[config.mk]
export PLATFORM = ihp-sg13g2
export DESIGN_NAME = seven_seg_scanner_flat
export DESIGN_NICKNAME = d
export VERILOG_FILES = /design/src/rtl/seven_seg_pkg.sv /design/src/rtl/seven_seg_scanner_if.sv /design/src/rtl/seg_scan_timer.sv /design/src/rtl/seven_seg_scanner.sv /design/src/flat_wrapper.sv
export SDC_FILE = /design/constraint.sdc
export NUM_CORES = 1
export LEC_CHECK = 0
export ABC_AREA = 1
export BUFFER_PORTS_ARGS = -buffer_cell sg13g2_buf_2
export CAP_MARGIN = 0
export CORE_ASPECT_RATIO = 0.8
export CORE_MARGIN = 20
export CORE_UTILIZATION = 29
export CTS_BUF_LIST = sg13g2_buf_16
export DETAILED_ROUTE_END_ITERATION = 8
export GPL_ROUTABILITY_DRIVEN = 0
export MAX_ROUTING_LAYER = Metal4
export PLACE_DENSITY = 0.52
export REMOVE_ABC_BUFFERS = 1
export SYNTH_ARGS = -nofsm -noshare
export SYNTH_HDL_FRONTEND = slang
export SYNTH_SLANG_ARGS = --single-unit
[constraint.sdc]
create_clock -name clk -period 1.65 [get_ports clk]
set_clock_uncertainty 0.15 [all_clocks]
set_input_delay 0.33 -clock clk [delete_from_list [all_inputs] [get_ports clk]]
set_output_delay 0.33 -clock clk [all_outputs]
set_load 0.05 [all_outputs]
[src/rtl/seven_seg_pkg.sv]
// Segment code constants and BCD-to-segment decode for the 7-segment scanner.
// Codes are active-high {a,b,c,d,e,f,g}; polarity is applied at the output register.
package seven_seg_pkg;

  localparam logic [6:0] SEG_0   = 7'b1111110;
  localparam logic [6:0] SEG_1   = 7'b0110000;
  localparam logic [6:0] SEG_2   = 7'b1101101;
  localparam logic [6:0] SEG_3   = 7'b1111001;
  localparam logic [6:0] SEG_4   = 7'b0110011;
  localparam logic [6:0] SEG_5   = 7'b1011011;
  localparam logic [6:0] SEG_6   = 7'b1011111;
  localparam logic [6:0] SEG_7   = 7'b1110000;
  localparam logic [6:0] SEG_8   = 7'b1111111;
  localparam logic [6:0] SEG_9   = 7'b1110011;
  localparam logic [6:0] SEG_ERR = 7'b0000001;
  localparam logic [6:0] SEG_OFF = 7'b0000000;

  // Non-decimal nibbles show the error glyph (segment g only).
  function automatic logic [6:0] bcd_to_seg(input logic [3:0] bcd);
    logic [6:0] seg;
    case (bcd)
      4'd0:    seg = SEG_0;
      4'd1:    seg = SEG_1;
      4'd2:    seg = SEG_2;
      4'd3:    seg = SEG_3;
      4'd4:    seg = SEG_4;
      4'd5:    seg = SEG_5;
      4'd6:    seg = SEG_6;
      4'd7:    seg = SEG_7;
      4'd8:    seg = SEG_8;
      4'd9:    seg = SEG_9;
      default: seg = SEG_ERR;
    endcase
    return seg;
  endfunction

endpackage

[src/rtl/seven_seg_scanner_if.sv]
// BCD word handshake between the BCD producer (master) and the scanner (slave).
interface seven_seg_scanner_if #(
  parameter int unsigned N_DIGITS = 4
) ();

  logic                    bcd_valid;
  logic [4*N_DIGITS-1:0]   bcd_in;
  logic                    bcd_ready;

  modport master (output bcd_valid, output bcd_in, input bcd_ready);
  modport slave  (input bcd_valid, input bcd_in, output bcd_ready);

endinterface

[src/rtl/seg_scan_timer.sv]
// Free-running dwell/digit counters for the scan, plus frame-end flag and PWM gate.
// frame_end_o is registered and aligned with the last cycle of each frame.
module seg_scan_timer #(
  parameter int unsigned N_DIGITS       = 4,
  parameter int unsigned REFRESH_CYCLES = 168,
  parameter int unsigned DIM_BITS       = 3,
  localparam int unsigned IDX_W         = (N_DIGITS > 1) ? $clog2(N_DIGITS) : 1
) (
  input  logic                clk,
  input  logic                reset,
  input  logic [DIM_BITS-1:0] brightness_i,
  output logic [IDX_W-1:0]    digit_idx_o,
  output logic                frame_end_o,
  output logic                pwm_on_c
);

  localparam int unsigned CNT_W = $clog2(REFRESH_CYCLES);
  localparam int unsigned PWM_W = CNT_W + DIM_BITS + 1;

  logic [CNT_W-1:0] dwell_q, dwell_d;
  logic [IDX_W-1:0] idx_q, idx_d;
  logic             frame_end_q, frame_end_d;
  logic [PWM_W-1:0] pwm_lhs, pwm_rhs;

  always_ff @(posedge clk or posedge reset) begin
    if (reset) begin
      dwell_q     <= '0;
      idx_q       <= '0;
      frame_end_q <= 1'b0;
    end else begin
      dwell_q     <= dwell_d;
      idx_q       <= idx_d;
      frame_end_q <= frame_end_d;
    end
  end

  // Advance dwell; step digit on dwell wrap; predict frame end one cycle ahead.
  always_comb begin
    dwell_d = dwell_q + CNT_W'(1);
    idx_d   = idx_q;
    if (dwell_q == CNT_W'(REFRESH_CYCLES - 1)) begin
      dwell_d = '0;
      idx_d   = (idx_q == IDX_W'(N_DIGITS - 1)) ? '0 : idx_q + IDX_W'(1);
    end
    frame_end_d = (dwell_d == CNT_W'(REFRESH_CYCLES - 1)) &&
                  (idx_d == IDX_W'(N_DIGITS - 1));
  end

  // Duty gate; width is sized so the products never overflow.
  always_comb begin
    pwm_lhs  = PWM_W'(dwell_q) << DIM_BITS;
    pwm_rhs  = (PWM_W'(brightness_i) + PWM_W'(1)) * PWM_W'(REFRESH_CYCLES);
    pwm_on_c = (pwm_lhs < pwm_rhs);
  end

  assign digit_idx_o = idx_q;
  assign frame_end_o = frame_end_q;

endmodule

[src/rtl/seven_seg_scanner.sv]
// Time-multiplexed N-digit 7-segment driver with a tear-free shadow buffer,
// leading-zero blanking, error glyph, PWM dimming and configurable polarity.
module seven_seg_scanner
  import seven_seg_pkg::*;
#(
  parameter int unsigned N_DIGITS            = 4,
  parameter int unsigned REFRESH_CYCLES      = 168,
  parameter int unsigned DIM_BITS            = 3,
  parameter int unsigned SEG_ACTIVE_HIGH     = 1,
  parameter int unsigned SEL_ACTIVE_HIGH     = 1,
  parameter int unsigned BLANK_LEADING_ZEROS = 1
) (
  input  logic                 clk,
  input  logic                 reset,
  seven_seg_scanner_if.slave   bcd_bus,
  input  logic [DIM_BITS-1:0]  brightness,
  output logic [6:0]           segments,
  output logic [N_DIGITS-1:0]  display_select,
  output logic                 frame_tick
);

  localparam int unsigned DATA_W = 4 * N_DIGITS;
  localparam int unsigned IDX_W  = (N_DIGITS > 1) ? $clog2(N_DIGITS) : 1;
  localparam logic [6:0]          SEG_IDLE = (SEG_ACTIVE_HIGH != 0) ? SEG_OFF : ~SEG_OFF;
  localparam logic [N_DIGITS-1:0] SEL_IDLE = (SEL_ACTIVE_HIGH != 0) ? '0 : '1;

  logic [IDX_W-1:0]    digit_idx;
  logic                frame_end;
  logic                pwm_on;

  logic                ready_q, ready_d;
  logic [DATA_W-1:0]   shadow_q, shadow_d;
  logic [DATA_W-1:0]   disp_q, disp_d;
  logic                has_data_q, has_data_d;
  logic [6:0]          seg_q, seg_d;
  logic [N_DIGITS-1:0] sel_q, sel_d;

  logic [DATA_W-1:0]   upper;
  logic                blank;
  logic [6:0]          seg_raw;
  logic [N_DIGITS-1:0] sel_raw;

  seg_scan_timer #(
    .N_DIGITS       (N_DIGITS),
    .REFRESH_CYCLES (REFRESH_CYCLES),
    .DIM_BITS       (DIM_BITS)
  ) u_timer (
    .clk          (clk),
    .reset        (reset),
    .brightness_i (brightness),
    .digit_idx_o  (digit_idx),
    .frame_end_o  (frame_end),
    .pwm_on_c     (pwm_on)
  );

  always_ff @(posedge clk or posedge reset) begin
    if (reset) begin
      ready_q    <= 1'b1;
      shadow_q   <= '0;
      disp_q     <= '0;
      has_data_q <= 1'b0;
      seg_q      <= SEG_IDLE;
      sel_q      <= SEL_IDLE;
    end else begin
      ready_q    <= ready_d;
      shadow_q   <= shadow_d;
      disp_q     <= disp_d;
      has_data_q <= has_data_d;
      seg_q      <= seg_d;
      sel_q      <= sel_d;
    end
  end

  // Commit a full shadow at frame end; otherwise accept into an empty shadow.
  always_comb begin
    ready_d    = ready_q;
    shadow_d   = shadow_q;
    disp_d     = disp_q;
    has_data_d = has_data_q;
    if (frame_end && !ready_q) begin
      disp_d     = shadow_q;
      has_data_d = 1'b1;
      ready_d    = 1'b1;
    end else if (bcd_bus.bcd_valid && ready_q) begin
      shadow_d = bcd_bus.bcd_in;
      ready_d  = 1'b0;
    end
  end

  // upper holds nibbles digit_idx..N-1, so zero means this digit is a leading zero.
  always_comb begin
    upper   = disp_q >> {digit_idx, 2'b00};
    blank   = !has_data_q || !pwm_on ||
              ((BLANK_LEADING_ZEROS != 0) && (digit_idx != '0) && (upper == '0));
    seg_raw = blank ? SEG_OFF : bcd_to_seg(upper[3:0]);
    sel_raw = blank ? '0 : (N_DIGITS'(1) << digit_idx);
    seg_d   = (SEG_ACTIVE_HIGH != 0) ? seg_raw : ~seg_raw;
    sel_d   = (SEL_ACTIVE_HIGH != 0) ? sel_raw : ~sel_raw;
  end

  assign bcd_bus.bcd_ready = ready_q;
  assign segments          = seg_q;
  assign display_select    = sel_q;
  assign frame_tick        = frame_end;

endmodule

[src/flat_wrapper.sv]
// flat-port wrapper written by rule: the top's interface ports become plain ports
module seven_seg_scanner_flat import seven_seg_pkg::*;
#(
  parameter int unsigned N_DIGITS            = 4,
  parameter int unsigned REFRESH_CYCLES      = 168,
  parameter int unsigned DIM_BITS            = 3,
  parameter int unsigned SEG_ACTIVE_HIGH     = 1,
  parameter int unsigned SEL_ACTIVE_HIGH     = 1,
  parameter int unsigned BLANK_LEADING_ZEROS = 1
)
  (clk, reset, brightness, segments, display_select, frame_tick, bcd_bus_bcd_valid, bcd_bus_bcd_in, bcd_bus_bcd_ready);
  seven_seg_scanner_if #(.N_DIGITS(N_DIGITS)) bcd_bus_i ();
  input  logic clk;
  input  logic reset;
  input  logic [DIM_BITS-1:0] brightness;
  output logic [6:0] segments;
  output logic [N_DIGITS-1:0] display_select;
  output logic frame_tick;
  input wire logic [$bits(bcd_bus_i.bcd_valid)-1:0] bcd_bus_bcd_valid;
  input wire logic [$bits(bcd_bus_i.bcd_in)-1:0] bcd_bus_bcd_in;
  output wire logic [$bits(bcd_bus_i.bcd_ready)-1:0] bcd_bus_bcd_ready;
  assign bcd_bus_i.bcd_valid = bcd_bus_bcd_valid;
  assign bcd_bus_i.bcd_in = bcd_bus_bcd_in;
  assign bcd_bus_bcd_ready = bcd_bus_i.bcd_ready;
  seven_seg_scanner #(.N_DIGITS(N_DIGITS), .REFRESH_CYCLES(REFRESH_CYCLES), .DIM_BITS(DIM_BITS), .SEG_ACTIVE_HIGH(SEG_ACTIVE_HIGH), .SEL_ACTIVE_HIGH(SEL_ACTIVE_HIGH), .BLANK_LEADING_ZEROS(BLANK_LEADING_ZEROS)) u_core (.clk(clk), .reset(reset), .bcd_bus(bcd_bus_i), .brightness(brightness), .segments(segments), .display_select(display_select), .frame_tick(frame_tick));
endmodule
* Word-level counts from Yosys, hierarchy flattened *
Memories as Yosys holds them, arrays and structs flattened.
Index checks and enable logic that the tools add are counted.

storage, ports and cells
  output and inout bits = 13
  memories = 1
  memory bits (read-only) = 112
  register bits = 56

memory list
  memory            words  width  rd ports  clocked after Yosys merged registers in  write ports  RTL line             RTL
  (name not given)  16     7      1         0                                        0            seven_seg_pkg.sv:21  case (bcd)

cells by class
  order comparisons = 1
  $mul = 1
  eq/ne operators = 4
  muxes and demuxes = 7
  shift-type cells = 2
  bitwise logic cells = 1
  reduce and logical (&&, ||, !) cells = 13
  add/subtract/negate cells = 3

operators by type and width
  cell                                               count
  == test 8 bit (second input constant)              2
  logical NOT 16 bit                                 1
  right shift 16 x 4 -> 16 bit                       1
  < comparator 11 x 12 -> 1 bit                      1
  multiplier 4 x 5 -> 9 bit (second input constant)  1
  adder 8 x 1 -> 8 bit (second input constant)       1
  two-way mux 8 bit                                  1
  two-way mux 7 bit                                  1
  adder 3 x 1 -> 4 bit (second input constant)       1
  == test 2 bit (second input constant)              2
  logical AND 1 bit                                  4
  two-way mux 2 bit                                  2
  two-way mux 4 bit                                  1
  nonzero test 2 bit                                 2
  << shifter 1 x 2 -> 4 bit (first input constant)   1
  logical NOT 1 bit                                  3
  adder 2 x 1 -> 2 bit (second input constant)       1
  logical OR 1 bit                                   2
  two-way mux 1 bit                                  2
  AND reduction 2 bit                                1
  NOT 1 bit                                          1

* Logic depth before layout (Yosys ltp) *
Gate-level depths: netlist of run 1.

  word-level depth = 7
  gate-level depth with buffers = 14
  gate-level depth less buffers = 14

* Cells and area by module *
A second synthesis of run 1 with hierarchy kept.

unflattened totals
  cell total of the unflattened synthesis = 298
  area total of the unflattened synthesis = 4975.0 um^2

by module, submodules not included
  module             cells each  sequential area each (um^2)  area an instance (um^2)  instances
  seven_seg_scanner  207         2204.5                       3746.7                   1
  seg_scan_timer     91          538.9                        1228.3                   1

* Least setup slack after synthesis of run 1 *
Ideal clock, no wire load.

  path kind = input to register
  start point = input port brightness[2]
  end point = register u_core.seg_q[1] (netlist: u_core.segments[1])
  arrival time = 0.997 ns
  library setup time = 0.125 ns
  path buffers = 0
  stages = 13
  setup slack = 0.378 ns
  cells stage by stage = inv_2 -> nor2_2 -> nand2_2 -> nand3_1 -> nand2_1 -> nand2_1 -> nand2_1 -> nand2_1 -> nand2_1 -> nand2_1 -> nand2_2 -> nand3_1 -> nor2b_1

on the way
  word-level cells in the longest chain between the ends = 7

RTL lines
  item                            RTL line                 RTL
  start, declared                 flat_wrapper.sv:15       input logic [DIM_BITS-1:0] brightness;
  adder 3 x 1 -> 4 bit            seg_scan_timer.sv:52     pwm_rhs = (PWM_W'(brightness_i) + PWM_W'(1)) * PWM_W'(REFRESH_CYCLES);
  multiplier 4 x 5 -> 9 bit       seg_scan_timer.sv:52
  < comparator 11 x 12 -> 1 bit   seg_scan_timer.sv:53     pwm_on_c = (pwm_lhs < pwm_rhs);
  logical NOT 1 bit               seven_seg_scanner.sv:93  blank = !has_data_q || !pwm_on ||
  logical OR 1 bit (2 in series)  seven_seg_scanner.sv:93
  two-way mux 7 bit               seven_seg_scanner.sv:95  seg_raw = blank ? SEG_OFF : bcd_to_seg(upper[3:0]);
  net u_core.seg_d[1]             seven_seg_scanner.sv:35  logic [6:0] seg_q, seg_d;
  end signal, assigned            seven_seg_scanner.sv:69  seg_q <= seg_d;
  end, declared                   seven_seg_scanner.sv:35

The timed path passes the listed nets, and every way through them passes these cells.
A chain may end at the register's enable or synchronous reset.

* Final worst setup path of run 1 *
  start point = register u_core.u_timer.idx_q[0] (netlist: u_core.u_timer.digit_idx_o[0])
  end point = register u_core.seg_q[3] (netlist: u_core.segments[3])

on the way
  word-level cells in the longest chain between the ends = 5

RTL lines
  item                                                         RTL line                 RTL
  start, declared                                              seg_scan_timer.sv:21     logic [IDX_W-1:0] idx_q, idx_d;
  start signal, assigned                                       seg_scan_timer.sv:32     idx_q <= idx_d;
  branches (longest 4 deep; another with memory (16 x 7 bit))  -
  two-way mux 7 bit *                                          seven_seg_scanner.sv:95
  net u_core.seg_d[3]                                          seven_seg_scanner.sv:35

Mark *: on every way through the listed nets, which the timed path passes.

==> results of run 1 <==
## cell usage after synthesis
| library cell | number |
|---|---|
| a21oi_1 | 21 |
| nand2_1 | 38 |
| nand2b_1 | 3 |
| nand2b_2 | 1 |
| inv_8 | 1 |
| nand2_2 | 10 |
| o21ai_1 | 17 |
| xor2_1 | 1 |
| xnor2_1 | 6 |
| dfrbpq_1 | 56 |
| inv_4 | 1 |
| nand4_1 | 2 |
| a22oi_1 | 6 |
| inv_2 | 4 |
| inv_1 | 33 |
| nor2_1 | 29 |
| nor2b_1 | 9 |
| nor3_2 | 1 |
| buf_1 | 5 |
| nor4_1 | 2 |
| buf_16 | 1 |
| nand3_1 | 6 |
| a21oi_2 | 1 |
| mux2_1 | 12 |
| nor2_2 | 10 |
| and3_1 | 1 |
| nand3b_1 | 1 |
| nor3_1 | 3 |
## sequential cells by signal, summed over array words and instances, names as in the netlist
name and cells:
u_core.u_timer.dwell_q 8, u_core.display_select 4, u_core.u_timer.frame_end_o 1, u_core.segments 7
u_core.shadow_q 16, u_core.bcd_bus.bcd_ready 1, u_core.has_data_q 1, u_core.disp_q 16
u_core.u_timer.digit_idx_o 2
## cell type report
cell class	count	area, µm²	area share (%)
sequential	56	2740	48.9
clock buffer	9	408	7.28
timing repair buffer	54	479	8.54
inverter	39	238	4.24
multi-input combinational	180	1740	31.0
## power breakdown
group	switching, mW	total [mW]	internal, mW
clock network	0.367	1.16	0.792
registers	0	1.80	1.80
logic	0.0389	0.0645	0.0256
total	0.406	3.03	2.62
## kinds of logic after synthesis
kind of cell    share of synthesized area [%]
xor+xnor                                 2.12
buf+inv                                  6.65
simple gates                             20.7
mux                                      4.54
flops                                    57.1
compound gates                           8.84
## critical path, stage by stage (launching register included)
cell	delay [ns]
dfrbpq_1	0.34
inv_8	0.07
nor2_2	0.06
nor2_1	0.04
o21ai_1	0.05
and3_1	0.18
inv_1	0.07
a21oi_1	0.10
nor2b_1	0.12
a22oi_1	0.06
nor2b_1	0.08
## per-layer routing
layer   wire [µm]  track usage (%)
Metal2       3440             7.39
Metal3       4070             7.71
Metal4         12                0
Metal5          0                -
## worst paths after layout
check / start / end / slack (ns) / cells past startpoint
setup / recovery: u_core.u_timer.digit_idx_o[0] / u_core.segments[3] / 0.22 / 10
hold / removal: u_core.disp_q[3] / u_core.disp_q[3] / 0.14 / 2
setup reg to reg: u_core.u_timer.digit_idx_o[0] / u_core.segments[3] / 0.22 / 10
hold reg to reg: u_core.disp_q[3] / u_core.disp_q[3] / 0.14 / 2
max in group asynchronous: reset / u_core.shadow_q[1] / 0.63 / 4
min in group asynchronous: reset / u_core.u_timer.dwell_q[6] / 0.38 / 2
==> metrics, run 1 <==
final net count=362; cts repair resizes=0; crit start category=flop; mean area per synthesized cell=17.1 µm²; max-fanout violation count=0; Mapped Area=0.00480 mm²; Cell Pwr Density=540 mW/mm²; max_slew headroom=88.3%; total routed wirelength=7520 µm; leakage power=662 nW; Tcrit/Tclk final=86.9%; Fill cells=1026; FP Rows=29; CTS root buffer=buf_16; vias in the first global route=2109; initial antenna violation count=0; Max Fclk=698 MHz; TNS Setup=0 ns; register area share after synthesis=57.1%; I/O Buffers=34; Post-Layout Cell Count=338; DRC viols=0; ant diodes=0; largest area contributor in the synthesized netlist=dfrbpq_1; Worst Path Required=1.55 ns; Setup Fix Bufs, Post-CTS=0; tap cell count=0; synthesized flop and latch total=56; RSZ-0062 raised after global routing=no; area fraction of the dominant cell type after synthesis=57.1%; DR pass1 iterations=4; max-cap violation count=0; I/O pin count=35; Post-CTS Hold Buffers=0; Chip Height=155 µm; Slew Limit Fails=0; total CTS buffers=9; status=complete, no violations; Worst Path Arrival=1.33 ns; vias=1917; CTS tree=done; CP Max Fanout=8; commonest non-fill, non-tap cells in the layout=dfrbpq_1, buf_2, nand2_1; fin crit period=1.43 ns; core area=0.0157 mm²; H-tree depth=3; Peak VDD IR=16.9 mV; starting DRC count in detailed routing=78; Min Hold Slack=0.139 ns; grt ovf=0; Total Routing Usage GR=5.29%; Post-DP Area=0.00520 mm²; Clk Latency, worst-skew pair=0.16 ns; Final Instance Area=0.00561 mm²; hold crit path type=flop to flop; first-pass GRT wire length=12000 µm; Die Wd=184 µm; endpoint class of the critical path=flop; worst setup margin=0.216 ns; Total Power=3.03 mW; Die ar.=0.0285 mm²; HPWL after detailed placement=6000 µm; total placed cells including tap cells=329; Synth cell types=28; largest cells by area after synthesis=dfrbpq_1, nand2_1, mux2_1; Initial Util=30.5%; Post-Place Setup Slack=0.163 ns; final core occ=35.6%; commonest non-fill, non-tap cell in the layout=dfrbpq_1; Final setup violation count=0; TritonCTS Sinks=56; Area growth syn-to-layout=16.8%; Setup Crit Path Kind=flop to flop; CTS max path bufs=2; share of cells above drive strength 1=23.1%; CTS clock-pin slew for the worst setup and hold paths=0.02 ns; Mapped Cells=281; vias per cell=5.67; Worst-Margin Slew=0.293 ns; WL per Instance=22.2 µm; Final Hold Violating Endpoints=0; DRT antenna net count=0; number of synthesis warnings=1; largest net degree at the start of global routing=9
No activity file was read; power rests on OpenSTA's default activity.
==> inputs of run 2 (changes only) <==
- ABC_CLOCK_PERIOD_IN_PS: default -> 1650
- RECOVER_POWER: default -> 50
==> run 2 against run 1 <==
Via count is 1.1% lower; sequential power hardly changed; fmax is 0.48% higher; clock power hardly changed; routed wire length is 0.76% lower; sequential share of layout area is 0.29 points higher; hold slack hardly changed; non-clock buffer count stayed put; cell area is 0.58% lower; clock-buffer cell count stayed put; critical path depth stayed put; largest cell class unchanged; highest routed layer unchanged.
==> metrics, run 2 (synthesis gave the netlist of run 1 again) <==
starting DRC count in detailed routing=84 (+7.7%); Worst-Margin Slew=0.292 ns (-0.000630 ns); H-tree depth=3 (unchanged); ant diodes=0 (unchanged); Cell Chain, Critical Path=inv_8 > nor2_2 > nor2_1 > o21ai_1 > and3_1 > inv_1 > a21oi_1 > nor2b_1 > a22oi_1 > nor2b_1; WHS Path Cells=2 (unchanged); I/O Buffers=34 (unchanged); max incr delay on CP=0.34 ns (about the same); Slew Limit Fails=0 (unchanged); crit path launch=u_core.u_timer.digit_idx_o[0]; Final Hold Violating Endpoints=0 (unchanged); CTS root buffer=buf_16; Clk Latency, worst-skew pair=0.16 ns (about the same); CTS tree=done; commonest non-fill, non-tap cell in the layout=dfrbpq_1; Die ar.=0.0285 mm² (unchanged); max-cap violation count=0 (unchanged); termination of the worst setup path=u_core.segments[3]; I/O pin count=35 (unchanged); share of cells above drive strength 1=18.3% (-4.7 points); vias=1895 (-1.1%); tap cell count=0 (unchanged); CTS clock-pin slew for the worst setup and hold paths=0.02 ns (about the same); TNS Setup=0 ns (unchanged); FP Rows=29 (unchanged); Reg2Reg Depth=10 (unchanged); Top Registers=u_core.disp_q x16, u_core.shadow_q x16, u_core.u_timer.dwell_q x8; final net count=362 (unchanged); status=complete, no violations; DRC viols=0 (unchanged); final core occ=35.4% (-0.21 points); Peak VDD IR=16.9 mV (about the same); Buf/Inv on CP=2 (unchanged); Setup Crit Path Kind=flop to flop; RR Endpoint=u_core.segments[3]; r2r setup slk=0.22 ns (about the same); Post-CTS Hold Buffers=0 (unchanged); max_slew headroom=88.4% (about the same); Metal4 WL=18 µm (+50%); largest net degree at the start of global routing=9 (unchanged); Metal3 wire len=4030 µm (-0.96%); Area growth syn-to-layout=16.1%; vias in the first global route=2109 (unchanged); TritonCTS Sinks=56 (unchanged); Final setup violation count=0 (unchanged); RSZ-0062 raised after global routing=no; Chip Height=155 µm (unchanged); endpoint class of the critical path=flop; Max Fclk=701 MHz (+0.48%); Initial Util=30.5% (unchanged); WP depth=10 (unchanged); HPWL after detailed placement=6000 µm (unchanged); CP max-delay cell=dfrbpq_1; Die Wd=184 µm (unchanged); most frequent CP cell=nor2b_1; delay-heaviest family, CP=simple AND/OR/NAND/NOR gates; DRT antenna net count=0 (unchanged); max-fanout violation count=0 (unchanged); CP Max Fanout=8 (unchanged); core area=0.0157 mm² (unchanged); r2r startpoint=u_core.u_timer.digit_idx_o[0]; total CTS buffers=9 (unchanged); hold crit path type=flop to flop; Worst Path Required=1.55 ns (about the same); WL per Instance=22.1 µm (-0.76%); CTS max path bufs=2 (unchanged); Setup Fix Bufs, Post-CTS=0 (unchanged); first-pass GRT wire length=12000 µm (unchanged); leakage power=662 nW (about the same); Cell Pwr Density=543 mW/mm² (+0.60%); initial antenna violation count=0 (unchanged); Tcrit/Tclk final=86.5% (-0.41 points); vias per cell=5.61 (-1.1%); total routed wirelength=7460 µm (-0.76%); fin crit period=1.43 ns (-0.00681 ns); crit start category=flop; cts repair resizes=0 (unchanged); Total Routing Usage GR=5.29% (unchanged); grt ovf=0 (unchanged); Worst Path Arrival=1.33 ns (about the same); DR pass1 iterations=4 (unchanged); WL Metal2=3410 µm (-0.70%); commonest non-fill, non-tap cells in the layout=dfrbpq_1, nand2_1, inv_1
==> run 2: cell types whose count changed in the layout (fill, tap and decap cells not counted) <==
cell     previous run  this run
buf_1              14        28
buf_2              39        25
nand2_1            38        39
nand2_2            10         9
nor2_1             29        30
nor2_2             10         9
==> run 2: area by class of cell <==
cell class	count	area, µm²
Timing Repair Buffer	54	454
Sequential cell	56	2740
Fill cell	1030	10200
Multi-Input combinational cell	180	1730
Clock buffer	9	408
Inverter	39	238
==> run 2: layer usage <==
metal,vias up,share of wire (%),global-route usage [%]
Metal5,-,0,-
Metal4,0,0.24,0
Metal2,819,46,7.39
Metal3,8,54,7.71
Metal1,1068,-,-
==> run 2: worst register-to-register path: stages (launching register included) <==
cell	delay [ns]
dfrbpq_1	0.34
inv_8	0.07
nor2_2	0.06
nor2_1	0.04
o21ai_1	0.05
and3_1	0.17
inv_1	0.07
a21oi_1	0.10
nor2b_1	0.13
a22oi_1	0.06
nor2b_1	0.08
==> run 2: where the power goes <==
part           internal (mW)  total, mW  switching, mW
clock                  0.792       1.16          0.368
combinational         0.0250     0.0635         0.0385
sequential              1.80       1.80              0
total                   2.62       3.03          0.407
==> run 2: how the worst min path moves through the flow <==
stage	from	endpoint	slack (ns)
2_1_floorplan	u_core.has_data_q	u_core.has_data_q	0.11
3_3_place_gp	u_core.disp_q[3]	u_core.disp_q[3]	0.13
3_5_place_dp	u_core.disp_q[3]	u_core.disp_q[3]	0.13
4_1_cts	u_core.disp_q[3]	u_core.disp_q[3]	0.14
5_1_grt	u_core.shadow_q[1]	u_core.disp_q[1]	0.16
6_report	u_core.disp_q[3]	u_core.disp_q[3]	0.14
==> run 2: metrics by stage <==
step / power [mW] / instance area, µm² / instances / setup WS (ns) / hold WS (ns)
after floorplan: 1.85 / 4720 / 275 / -0.0193 / 0.114
after global placement: 1.88 / 5200 / 329 / 0.188 / 0.132
after detailed placement: 1.88 / 5200 / 329 / 0.163 / 0.135
after CTS: 3.05 / 5610 / 338 / 0.205 / 0.142
after global routing: 3.10 / 5570 / 338 / 0.114 / 0.158
final: 3.03 / 5570 / 338 / 0.223 / 0.138
